`config.mk`:
```
export PLATFORM = ihp-sg13g2
export DESIGN_NAME = receiver_flat
export DESIGN_NICKNAME = d
export VERILOG_FILES = /design/src/rtl/rx_pkg.sv /design/src/rtl/receiver_if.sv /design/src/rtl/rx_sync.sv /design/src/rtl/receiver.sv /design/src/flat_wrapper.sv
export SDC_FILE = /design/constraint.sdc
export NUM_CORES = 1
export LEC_CHECK = 0
export ABC_CLOCK_PERIOD_IN_PS = 1000
export BUFFER_PORTS_ARGS = -buffer_cell sg13g2_buf_2
export CORE_MARGIN = 25
export CORE_UTILIZATION = 45
export CTS_BUF_LIST = sg13g2_buf_16
export CTS_CLUSTER_DIAMETER = 30
export DETAILED_ROUTE_END_ITERATION = 7
export PLACE_DENSITY = 0.67
export SYNTH_ARGS = -nofsm -noshare
export SYNTH_HDL_FRONTEND = slang
export SYNTH_SLANG_ARGS = --single-unit
```
`constraint.sdc`:
```
create_clock -name clock -period 1 [get_ports clock]
set_input_delay 0.05 -clock clock [delete_from_list [all_inputs] [get_ports clock]]
set_output_delay 0.05 -clock clock [all_outputs]
set_load 0.03 [all_outputs]
```
`src/rtl/rx_pkg.sv`:
```
`default_nettype none
// ============================================================================
// Package  : rx_pkg
// Brief    : Shared defaults and FSM state encoding for the serial receiver.
// Revision : 1.0 - initial release
// ============================================================================
package rx_pkg;

    localparam int c_SIZE_DEFAULT         = 8;
    localparam int c_CLKS_PER_BIT_DEFAULT = 8;

    localparam logic [1:0] c_IDLE      = 2'b00;
    localparam logic [1:0] c_STARTING  = 2'b01;
    localparam logic [1:0] c_RECEIVING = 2'b10;
    localparam logic [1:0] c_STOPPING  = 2'b11;

endpackage
`default_nettype wire

```
`src/rtl/receiver_if.sv`:
```
`default_nettype none
// ============================================================================
// Interface : receiver_if
// Brief     : Serial line and host-side signals of the receiver.
// Revision  : 1.0 - initial release
// ============================================================================
interface receiver_if
    import rx_pkg::*;
#(
    parameter int SIZE = c_SIZE_DEFAULT
);
    logic            serial_in;
    logic            read_not_ready_in;
    logic [SIZE-1:0] RCV_datareg;
    logic            read_not_ready_out;
    logic            error1;
    logic            error2;

    modport slave (
        input  serial_in, read_not_ready_in,
        output RCV_datareg, read_not_ready_out, error1, error2
    );

    modport master (
        output serial_in, read_not_ready_in,
        input  RCV_datareg, read_not_ready_out, error1, error2
    );
endinterface
`default_nettype wire

```
`src/rtl/rx_sync.sv`:
```
`default_nettype none
// ============================================================================
// Module   : rx_sync
// Brief    : Two-flop synchronizer for the serial line, resets to idle-high.
//            Only built when RX_SYNC_EN is defined.
// Revision : 1.0 - initial release
// ============================================================================
`ifdef RX_SYNC_EN
module rx_sync (
    input  wire logic clock,
    input  wire logic resetn,
    input  wire logic async_in,
    output logic      sync_out
);
    logic r_meta;
    logic r_sync;

    always_ff @(posedge clock or negedge resetn) begin
        if (!resetn) begin
            r_meta <= 1'b1;
            r_sync <= 1'b1;
        end else begin
            r_meta <= async_in;
            r_sync <= r_meta;
        end
    end

    assign sync_out = r_sync;
endmodule
`endif
`default_nettype wire

```
`src/rtl/receiver.sv`:
```
`default_nettype none
// ============================================================================
// Module   : receiver
// Brief    : Start/data/stop serial receiver with one-byte holding register,
//            overrun and framing flags. RX_SYNC_EN adds a 2-flop input sync.
// Revision : 1.0 - initial release
// ============================================================================
module receiver
    import rx_pkg::*;
#(
    parameter int SIZE         = c_SIZE_DEFAULT,
    parameter int CLKS_PER_BIT = c_CLKS_PER_BIT_DEFAULT
)(
    input  wire logic  clock,
    input  wire logic  resetn,
    receiver_if.slave  bus
);
    localparam int c_SCW = $clog2(CLKS_PER_BIT);
    localparam int c_BCW = $clog2(SIZE + 1);
    localparam logic [c_SCW-1:0] c_HALF_LAST = c_SCW'(CLKS_PER_BIT / 2 - 1);
    localparam logic [c_SCW-1:0] c_BIT_LAST  = c_SCW'(CLKS_PER_BIT - 1);
    localparam logic [c_BCW-1:0] c_DATA_LAST = c_BCW'(SIZE - 1);

    logic             w_rx_line;
    logic             r_rx_prev;
    logic [1:0]       r_state;
    logic [c_SCW-1:0] r_smp_cnt;
    logic [c_BCW-1:0] r_bit_cnt;
    logic [SIZE-1:0]  r_shftreg;
    logic             r_done;
    logic             r_stop_bit;
    logic [SIZE-1:0]  r_datareg;
    logic             r_rnr;
    logic             r_err1;
    logic             r_err2;

`ifdef RX_SYNC_EN
    rx_sync u_rx_sync (
        .clock    (clock),
        .resetn   (resetn),
        .async_in (bus.serial_in),
        .sync_out (w_rx_line)
    );
`else
    assign w_rx_line = bus.serial_in;
`endif

    // Frame FSM; r_done pulses for one cycle after the stop bit is sampled
    always_ff @(posedge clock or negedge resetn) begin
        if (!resetn) begin
            r_state    <= c_IDLE;
            r_rx_prev  <= 1'b1;
            r_smp_cnt  <= '0;
            r_bit_cnt  <= '0;
            r_shftreg  <= '0;
            r_done     <= 1'b0;
            r_stop_bit <= 1'b1;
        end else begin
            r_rx_prev <= w_rx_line;
            r_done    <= 1'b0;
            case (r_state)
                c_IDLE: begin
                    if (r_rx_prev && !w_rx_line) begin
                        r_state   <= c_STARTING;
                        r_smp_cnt <= '0;
                        r_bit_cnt <= '0;
                    end
                end
                c_STARTING: begin
                    if (r_smp_cnt == c_HALF_LAST) begin
                        r_smp_cnt <= '0;
                        r_state   <= w_rx_line ? c_IDLE : c_RECEIVING;
                    end else begin
                        r_smp_cnt <= r_smp_cnt + c_SCW'(1);
                    end
                end
                c_RECEIVING: begin
                    if (r_smp_cnt == c_BIT_LAST) begin
                        r_smp_cnt <= '0;
                        r_shftreg <= {w_rx_line, r_shftreg[SIZE-1:1]};
                        r_bit_cnt <= r_bit_cnt + c_BCW'(1);
                        if (r_bit_cnt == c_DATA_LAST) begin
                            r_state <= c_STOPPING;
                        end
                    end else begin
                        r_smp_cnt <= r_smp_cnt + c_SCW'(1);
                    end
                end
                c_STOPPING: begin
                    if (r_smp_cnt == c_BIT_LAST) begin
                        r_smp_cnt  <= '0;
                        r_stop_bit <= w_rx_line;
                        r_done     <= 1'b1;
                        r_state    <= c_IDLE;
                    end else begin
                        r_smp_cnt <= r_smp_cnt + c_SCW'(1);
                    end
                end
                default: r_state <= c_IDLE;
            endcase
        end
    end

    // A completing frame takes priority over a simultaneous host read
    always_ff @(posedge clock or negedge resetn) begin
        if (!resetn) begin
            r_datareg <= '0;
            r_rnr     <= 1'b0;
            r_err1    <= 1'b0;
            r_err2    <= 1'b0;
        end else if (r_done && (!r_rnr || bus.read_not_ready_in)) begin
            r_datareg <= r_shftreg;
            r_rnr     <= 1'b1;
            r_err1    <= 1'b0;
            r_err2    <= ~r_stop_bit;
        end else if (r_done) begin
            r_err1 <= 1'b1;
        end else if (bus.read_not_ready_in) begin
            r_rnr  <= 1'b0;
            r_err1 <= 1'b0;
            r_err2 <= 1'b0;
        end
    end

    assign bus.RCV_datareg        = r_datareg;
    assign bus.read_not_ready_out = r_rnr;
    assign bus.error1             = r_err1;
    assign bus.error2             = r_err2;

endmodule
`default_nettype wire
```
`src/flat_wrapper.sv`:
```
// flat-port wrapper written by rule: the top's interface ports become plain ports
module receiver_flat import rx_pkg::*;
#(
    parameter int SIZE         = c_SIZE_DEFAULT,
    parameter int CLKS_PER_BIT = c_CLKS_PER_BIT_DEFAULT
)
  (clock, resetn, bus_serial_in, bus_read_not_ready_in, bus_RCV_datareg, bus_read_not_ready_out, bus_error1, bus_error2);
  receiver_if #(.SIZE(SIZE)) bus_i ();
  input  wire logic clock;
  input  wire logic resetn;
  input wire logic [$bits(bus_i.serial_in)-1:0] bus_serial_in;
  input wire logic [$bits(bus_i.read_not_ready_in)-1:0] bus_read_not_ready_in;
  output wire logic [$bits(bus_i.RCV_datareg)-1:0] bus_RCV_datareg;
  output wire logic [$bits(bus_i.read_not_ready_out)-1:0] bus_read_not_ready_out;
  output wire logic [$bits(bus_i.error1)-1:0] bus_error1;
  output wire logic [$bits(bus_i.error2)-1:0] bus_error2;
  assign bus_i.serial_in = bus_serial_in;
  assign bus_i.read_not_ready_in = bus_read_not_ready_in;
  assign bus_RCV_datareg = bus_i.RCV_datareg;
  assign bus_read_not_ready_out = bus_i.read_not_ready_out;
  assign bus_error1 = bus_i.error1;
  assign bus_error2 = bus_i.error2;
  receiver #(.SIZE(SIZE), .CLKS_PER_BIT(CLKS_PER_BIT)) u_core (.clock(clock), .resetn(resetn), .bus(bus_i));
endmodule
```
==> qor.csv, run 1 <==
metric,value,unit
status,"complete, no violations",
power.density,1540,nW/um2
cts-hold-fix-buffers,0,
synth.area.top_cells,"dfrbpq_1, mux2_1, nand3_1",
routed_wl,3.64,mm
p_leak,0.159,uW
vdd_drop_max,11700,uV
busiest_layer,Metal2,
ys_warn_count,1,
root_buffer,buf_16,
io_pins,15,
cts_sinks,31,
dp_hpwl,2.62,mm
dp_slack,33.5,ps
timing.slew.headroom,0.900,
worst_pin_slew,252,ps
setup.worst_path.end_class,flop,
clock_latency,160,ps
htree_levels,3,
cts_buffers,9,
drt_pre_antenna_iters,2,
crit_family,simple AND/OR/NAND/NOR gates,
dr_total_vias,861,
overflow,0,
use_metal2,0.0890,
drtIter0Drc,40,
start_kind,flop,
io_buffers,14,
ys_ff_latch,31,
fin_cells,147,
ant_nets,0,
antenna_found_initial,0,
yosys.area.top_type,dfrbpq_1,
synth_nets,114,
dieHeight,124,um
avgViaCountPerCell,5.86,
yosysTopAreaCellShare,0.623,
dpl.cell_count,134,
post-route-min-period,952,ps
netlist_instances,110,
fp.dieW,124,um
hp-class,in2reg,
crit_path_cell_trace,buf_2 -> nand3_1 -> nor3_2 -> nand2_1 -> mux2_1,
clockBufferDepth,2,
num_rows,19,
grt_max_degree,9,
grt_pass1_wl,5.99,mm
timing.final.crit_share,0.952,
crit_slowest_cell,nor3_2,
ys_seq_area_frac,0.623,
synth_area,2440,um2
drc,0,
crit_type,reg2reg,
wl_metal3,1.55,mm
metal2_length,2.09,mm
die_area,15300,um2
path_buf_inv,1,
finalClockSkew,2.88,ps
slew_violations,0,
wl_metal4,4,um
yosysUniqueCellTypes,24,
avgSynthCellArea,22.2,um2
cp.required,1040,ps
cts.clk_slew.worst_paths,20,ps
crit_path_max_fanout,4,
rsz0062_at_grt,no,
place.gp.congestion,0.500,
antenna_cells,0,
place_area,2620,um2
setup_viol,0,
fin_area,3070,um2
core_area,5240,um2
crit_path_max_incr_delay,200,ps
first_global_vias,925,
setup_slack,47.9,ps
grtUsagemetal3,0.0556,
drv_fanout,0,
drive_gt1_frac,0.211,
wl_per_cell,24.7,um
globalRoutemetal4Util,0,
layout.nets,152,
maxCapViolations,0,
cp.arrival,990,ps
hold_slack,22.0,ps
cts_tree,done,
taps,0,
syn_to_final_growth,25.8,%
fmax,1.05,GHz
hold_violations,0,
fin_setup_tns,0,ps
start_util,0.465,
grt_util_all_layers,0.0352,
## through the flow
| stage | util | power [uW] |
|---|---|---|
| finish | 0.585 | 4730 |
| global route | 0.585 | 4950 |
| CTS | 0.579 | 4760 |
| detailed placement | 0.500 | 2990 |
| global placement | 0.500 | 2960 |
| floorplan | - | 2790 |
## cell type report
| class | count | area [um2] |
|---|---|---|
| Sequential cell | 31 | 1520 |
| Timing Repair Buffer | 31 | 261 |
| Fill cell | 271 | 2170 |
| Clock inverter | 1 | 5.44 |
| Inverter | 7 | 39.9 |
| Multi-Input combinational cell | 68 | 833 |
| Clock buffer | 9 | 408 |
## per-layer routing
metal,share of wire,up-vias
Metal1,-,480
Metal3,0.42,2
Metal4,0.0011,0
Metal5,0,-
Metal2,0.57,379
## placed cells by master (no fill, tap or decap)
| cell | Yosys | layout |
|---|---|---|
| dfrbpq_1 | 31 | 31 |
| mux2_1 | 19 | 19 |
| buf_2 | 2 | 16 |
| buf_1 | 0 | 14 |
| nand3_1 | 9 | 9 |
| nand2_1 | 9 | 9 |
| buf_16 | 0 | 9 |
| inv_1 | 6 | 7 |
| o21ai_1 | 7 | 7 |
| nor2_1 | 4 | 4 |
| nand2b_1 | 3 | 3 |
| a21oi_1 | 3 | 3 |
| nor3_2 | 2 | 2 |
| a22oi_1 | 2 | 2 |
| nor4_2 | 1 | 2 |
| nor2b_1 | 2 | 2 |
| and3_1 | 1 | 1 |
| inv_2 | 1 | 1 |
| and2_1 | 1 | 1 |
| a21o_1 | 1 | 1 |
| xnor2_1 | 1 | 1 |
| or4_1 | 1 | 1 |
| xor2_1 | 1 | 1 |
| buf_4 | 1 | 1 |
## cell families after synthesis
family	after synthesis	share of synthesized area
and+or+nand+nor	34	0.133
DFF	31	0.623
muxes	19	0.141
AOI/OAI and AO/OA	13	0.0513
buffers and inverters	11	0.0395
xor gates and xnor gates	2	0.0119
## synthesized netlist by cell type
master,number
nor4_2,1
nand3_1,9
and2_1,1
a22oi_1,2
a21o_1,1
nor2_1,4
nor3_2,2
inv_1,6
dfrbpq_1,31
buf_4,1
a21oi_1,3
o21ai_1,7
nand2_1,9
nand2b_1,3
buf_2,2
xor2_1,1
mux2_1,19
and3_1,1
xnor2_1,1
inv_2,1
nor2b_1,2
nor4_1,1
buf_8,1
or4_1,1
## state kept, by name (all words and copies together), names as in the netlist
name                           flops
u_core.bus.RCV_datareg             8
u_core.r_shftreg                   8
u_core.r_bit_cnt                   4
u_core.r_smp_cnt                   3
u_core.r_state                     2
u_core.bus.error1                  1
u_core.bus.error2                  1
u_core.bus.read_not_ready_out      1
u_core.r_done                      1
u_core.r_rx_prev                   1
u_core.r_stop_bit                  1
## what timing repair did
action                                 in CTS  in global routing
gates resized for setup                     0                  2
endpoints found under the hold margin       0                  0
setup endpoints to repair                   0                 10
setup buffers                               0                  3
## worst paths after layout
check                                            from             endpoint  slack (ps)  cells after the start
worst min-delay path            bus_read_not_ready_in    u_core.bus.error1          20                      2
max in group asynchronous                      resetn  u_core.r_shftreg[1]         570                      2
min in group asynchronous                      resetn  u_core.r_shftreg[5]         140                      1
worst max-delay path              u_core.r_smp_cnt[1]  u_core.r_bit_cnt[1]          50                      5
worst max register to register    u_core.r_smp_cnt[1]  u_core.r_bit_cnt[1]          50                      5
worst min register to register      u_core.r_stop_bit    u_core.r_stop_bit         280                      2
## report_power, final
part / switching (uW) / internal (uW)
logic: 391 / 340
registers: 156 / 2110
clock network: 430 / 1310
Note: power is estimated with default switching activity, not from simulation.
==> inputs of run 2 (changes only) <==
Settings changed: SETUP_SLACK_MARGIN from default to 0.4.
==> qor.csv, run 2 (synthesized netlist as in run 1, its figures left out) <==
metric,value,unit,change
status,"complete, no violations",,
dpl.cell_count,130,,-3.0%
crit_path_max_fanout,8,,+4
hold_violations,0,,unchanged
drtIter0Drc,63,,+57%
io_buffers,14,,unchanged
power.density,1510,nW/um2,-2.2%
dieHeight,124,um,unchanged
slew_violations,0,,unchanged
rr_worst_depth,5,,unchanged
rrSetupSlack,90,ps,+40 ps
taps,0,,unchanged
maxCapViolations,0,,unchanged
wl_metal4,27,um,+580%
setup.worst_path.end_class,flop,,
timing.final.crit_share,0.914,,-0.0377
final_cell_mix,"buf_1, dfrbpq_1, mux2_1, buf_2, inv_1",,
r2r-end,u_core.r_bit_cnt[3],,
syn_to_final_growth,38.7,%,
overflow,0,,unchanged
dr_total_vias,1017,,+18%
antenna_cells,0,,unchanged
htree_levels,3,,unchanged
start_kind,flop,,
vdd_drop_max,6590,uV,-44%
clock_latency,150,ps,about the same
grt_pass1_wl,6.72,mm,+12%
first_global_vias,1028,,+11%
drive_gt1_frac,0.288,,+0.0773
clockBufferDepth,2,,unchanged
cts_sinks,31,,unchanged
routed_wl,4.25,mm,+17%
start_util,0.465,,unchanged
fin_setup_tns,0,ps,unchanged
timing.slew.headroom,0.914,,+0.0144
fmax,1.09,GHz,+4.1%
drc,0,,unchanged
setup_viol,0,,unchanged
fin_cells,177,,+20%
cts-hold-fix-buffers,0,,unchanged
layout_commonest_cell,buf_1,,
num_rows,19,,unchanged
path_depth,5,,unchanged
cts_buffers,9,,unchanged
cts.clk_slew.worst_paths,20,ps,about the same
drv_fanout,0,,unchanged
layout.nets,176,,+16%
wl_metal3,1.72,mm,+11%
cp.required,1040,ps,about the same
grt_util_all_layers,0.0391,,+0.00390
crit_slowest_cell,dfrbpq_2,,
antenna_found_initial,0,,unchanged
fp.dieW,124,um,unchanged
ant_nets,0,,unchanged
grt_max_degree,9,,unchanged
hold_path_end,u_core.bus.error1,,
hp-class,in2reg,,
io_pins,15,,unchanged
p_leak,0.147,uW,-7.6%
root_buffer,buf_16,,
crit_type,reg2reg,,
cts_tree,done,,
cp.arrival,950,ps,-40 ps
wl_per_cell,24.0,um,-3.0%
rsz0062_at_grt,yes,,
crit_path_max_incr_delay,200,ps,about the same
worst_pin_slew,216,ps,-36.2 ps
path_buf_inv,1,,unchanged
finalClockSkew,1.15,ps,-1.73 ps
post-route-min-period,914,ps,-37.7 ps
setup_slack,85.7,ps,+37.7 ps
core_area,5240,um2,unchanged
hold_slack,38.8,ps,+16.8 ps
metal2_length,2.50,mm,+20%
place.gp.congestion,0.493,,-1.5%
min-delay-start,bus_read_not_ready_in,,
crit_path_cell_trace,and3_1 -> nand3_1 -> buf_4 -> nor3_2 -> a21o_1,,
dp_slack,35.9,ps,+2.44 ps
crit_family,simple AND/OR/NAND/NOR gates,,
die_area,15300,um2,unchanged
dp_hpwl,2.64,mm,+0.77%
drt_pre_antenna_iters,4,,+2
worstHoldPathCells,2,,unchanged
avgViaCountPerCell,5.75,,-1.9%
timing.rr.start,u_core.r_smp_cnt[0],,
[run 2: stage by stage]
step | utilization | total power [uW] | cell area (um2)
final | 0.645 | 5110 | 3380
after global routing | 0.645 | 5310 | 3380
after CTS | 0.624 | 4980 | 3270
after detailed placement | 0.498 | 3000 | 2610
after global placement | 0.498 | 2980 | 2610
after floorplan | - | 2870 | 2490
[run 2: routing by layer]
metal	part of all wire	GRT usage
Metal2	0.59	0.104
Metal3	0.40	0.0574
Metal4	0.0064	0
Metal5	0	0
[run 2: power by group]
group          internal, uW  switching, uW
sequential             2140            164
clock                  1330            464
combinational           532            481
[run 2: timing repair]
item	4_1_cts	5_1_grt
pin swaps	8	9
resized for setup	10	8
setup buffers	21	10
endpoints found under the setup margin	27	30
[run 2: area by class of cell]
type	count	area, um2
clock inverter	7	38.1
multi-input combinational	68	849
fill	240	1860
inverter	7	39.9
sequential	31	1530
clock buffer	9	408
timing repair buffer	55	512
[run 2: how the worst max path moves through the flow]
| stage | from | endpoint | slack [ps] |
|---|---|---|---|
| after floorplan | u_core.r_smp_cnt[0] | u_core.r_bit_cnt[3] | 220 |
| after global placement | u_core.r_smp_cnt[2] | u_core.r_bit_cnt[3] | 80 |
| after detailed placement | u_core.r_smp_cnt[2] | u_core.r_bit_cnt[3] | 40 |
| after CTS | u_core.r_smp_cnt[0] | u_core.r_bit_cnt[3] | 120 |
| after global routing | u_core.r_smp_cnt[0] | u_core.r_bit_cnt[3] | 40 |
| final | u_core.r_smp_cnt[0] | u_core.r_bit_cnt[3] | 90 |
==> inputs of run 3 (changes only) <==
Settings changed: ABC_AREA from default to 1.
==> qor.csv, run 3 <==
metric,value,unit,change
status,"complete, no violations",,
power.density,1380,nW/um2,-8.3%
overflow,0,,unchanged
dieHeight,123,um,-0.58%
clockBufferDepth,2,,unchanged
crit_type,reg2reg,,
root_buffer,buf_16,,
setup.worst_path.end_class,flop,,
layout.nets,201,,+14%
num_rows,18,,-1
drive_gt1_frac,0.373,,+0.0850
antenna_found_initial,0,,unchanged
drc,0,,unchanged
synth_nets,141,,+24%
fmax,1.18,GHz,+7.6%
cts_buffers,9,,unchanged
synth_ff_type,dfrbpq_1,,
ys_warn_count,1,,unchanged
drv_fanout,0,,unchanged
ys_seq_area_frac,0.636,,+0.0123
start_util,0.488,,+0.0228
avgSynthCellArea,17.4,um2,-21%
finalClockSkew,2.86,ps,+1.71 ps
cp.required,1040,ps,about the same
worst_pin_slew,208,ps,-7.28 ps
yosysMostFrequentCell,dfrbpq_1,,
vdd_drop_max,4810,uV,-27%
synth_common_cells,"dfrbpq_1, nand2_1, o21ai_1, inv_1",,
taps,0,,unchanged
setup_viol,0,,unchanged
grt_max_degree,9,,unchanged
wl_per_cell,21.2,um,-12%
cts_tree,done,,
grt_pass1_wl,6.67,mm,-0.64%
ys_ff_latch,31,,unchanged
synth.area.top_cells,"dfrbpq_1, o21ai_1, nand2_1",,
htree_levels,3,,unchanged
hold_path_end,u_core.r_rx_prev,,
start_kind,flop,,
maxCapViolations,0,,unchanged
fillers,210,,-13%
worstHoldPathCells,2,,unchanged
crit_path_max_fanout,3,,-5
fin_setup_tns,0,ps,unchanged
io_buffers,14,,unchanged
syn_to_final_growth,40.5,%,
synth_area,2390,um2,-1.9%
hp-class,in2reg,,
grt_util_all_layers,0.0397,,+0.000638
setup_slack,151,ps,+64.9 ps
clock_latency,160,ps,about the same
cts_sinks,31,,unchanged
die_area,15100,um2,-1.2%
place_area,2600,um2,-0.56%
timing.slew.headroom,0.917,,+0.00290
slew_violations,0,,unchanged
netlist_instances,137,,+25%
yosys.area.top_type,dfrbpq_1,,
utilization,0.686,,+0.0405
routed_wl,4.26,mm,+0.24%
cp.arrival,890,ps,-60 ps
dp_hpwl,2.81,mm,+6.3%
r2r-end,u_core.r_state[1],,
fin_area,3360,um2,-0.64%
p_leak,0.128,uW,-13%
timing.rr.start,u_core.r_bit_cnt[1],,
final_cell_mix,"buf_1, o21ai_1, buf_2, dfrbpq_1, inv_1",,
avgViaCountPerCell,5.58,,-2.8%
fp.dieW,123,um,-0.58%
drtIter0Drc,54,,-14%
hold_violations,0,,unchanged
drt_pre_antenna_iters,4,,unchanged
yosysTopAreaCellShare,0.636,,+0.0123
yosysUniqueCellTypes,16,,-33%
cts.clk_slew.worst_paths,20,ps,about the same
io_pins,15,,unchanged
antenna_cells,0,,unchanged
place.gp.congestion,0.469,,-4.9%
timing.final.crit_share,0.849,,-0.0649
post-route-min-period,849,ps,-64.9 ps
ant_nets,0,,unchanged
dp_slack,97.0,ps,+61.1 ps
cts-hold-fix-buffers,0,,unchanged
rrSetupSlack,150,ps,+60 ps
rr_worst_depth,7,,+2
first_global_vias,1101,,+7.1%
layout_commonest_cell,buf_1,,
min-delay-start,bus_serial_in,,
core_area,4900,um2,-6.5%
dr_total_vias,1122,,+10%
rsz0062_at_grt,yes,,
[run 3: cell count changes after synthesis, sizes merged, moves of 3 or more]
cell / before / now
nor2: 4 / 11
nand3: 9 / 6
nand2b: 3 / 0
nand2: 9 / 32
inv: 7 / 18
o21ai: 7 / 23
a21oi: 3 / 8
mux2: 19 / 1
[run 3: what timing repair did]
item                                    4_1_cts  5_1_grt
endpoints found under the setup margin       26       30
gates resized for setup                      22       10
pin swaps                                    19       17
setup buffers                                22        6
[run 3: final cells by class]
cell class / count / area, um2 / area share
Clock buffer: 9 / 408 / 0.122
Clock inverter: 6 / 32.7 / 0.00972
Inverter: 18 / 105 / 0.0313
Multi-Input combinational cell: 86 / 827 / 0.246
Sequential cell: 31 / 1530 / 0.457
Timing Repair Buffer: 51 / 452 / 0.135
[run 3: worst max-delay path by stage]
stage               slack, ps                  end  depth (start not counted)           startpoint
global route               80    u_core.r_state[1]                          7  u_core.r_bit_cnt[1]
finish                    150    u_core.r_state[1]                          7  u_core.r_bit_cnt[1]
global placement          140  u_core.r_shftreg[0]                          5    u_core.r_state[1]
detailed placement        100  u_core.r_shftreg[4]                          6  u_core.r_smp_cnt[0]
floorplan                 210  u_core.r_bit_cnt[3]                          6  u_core.r_smp_cnt[0]
CTS                       170  u_core.r_shftreg[6]                          5  u_core.r_smp_cnt[1]
[run 3: report_power, final]
group	internal, uW	total (uW)	switching (uW)
registers	2030	2130	99.5
clock network	1320	1780	454
logic	302	744	442
[run 3: kinds of logic (layout without fill, tap and decap cells)]
| kind of cell | count (synthesis) | in the layout | share of synthesized area |
|---|---|---|---|
| buffers and inverters | 20 | 84 | 0.0516 |
| muxes | 1 | 1 | 0.00759 |
| DFF | 31 | 31 | 0.636 |
| and+or+nand+nor | 53 | 53 | 0.182 |
| AOI/OAI and AO/OA | 32 | 32 | 0.123 |
[run 3: critical path, cell delays in order, from the launching register on]
cell and delay [ps]:
dfrbpq_2 190, nand3_1 150, nor2_2 100, nor2b_2 50, nor2_2 100, nand2_2 60, nand2_1 40, nand2_1 50
[run 3: through the flow]
step	std cells	total power (uW)	hold WS [ps]
3_5_place_dp	158	2650	242
5_1_grt	201	4830	89.5
2_1_floorplan	137	2500	128
6_report	201	4650	86.3
4_1_cts	195	4580	72.4
3_3_place_gp	158	2620	248
[run 3: per-layer routing]
metal	GRT usage	wire length (um)
Metal5	0	0
Metal2	0.108	2480
Metal4	0	35
Metal3	0.0571	1740
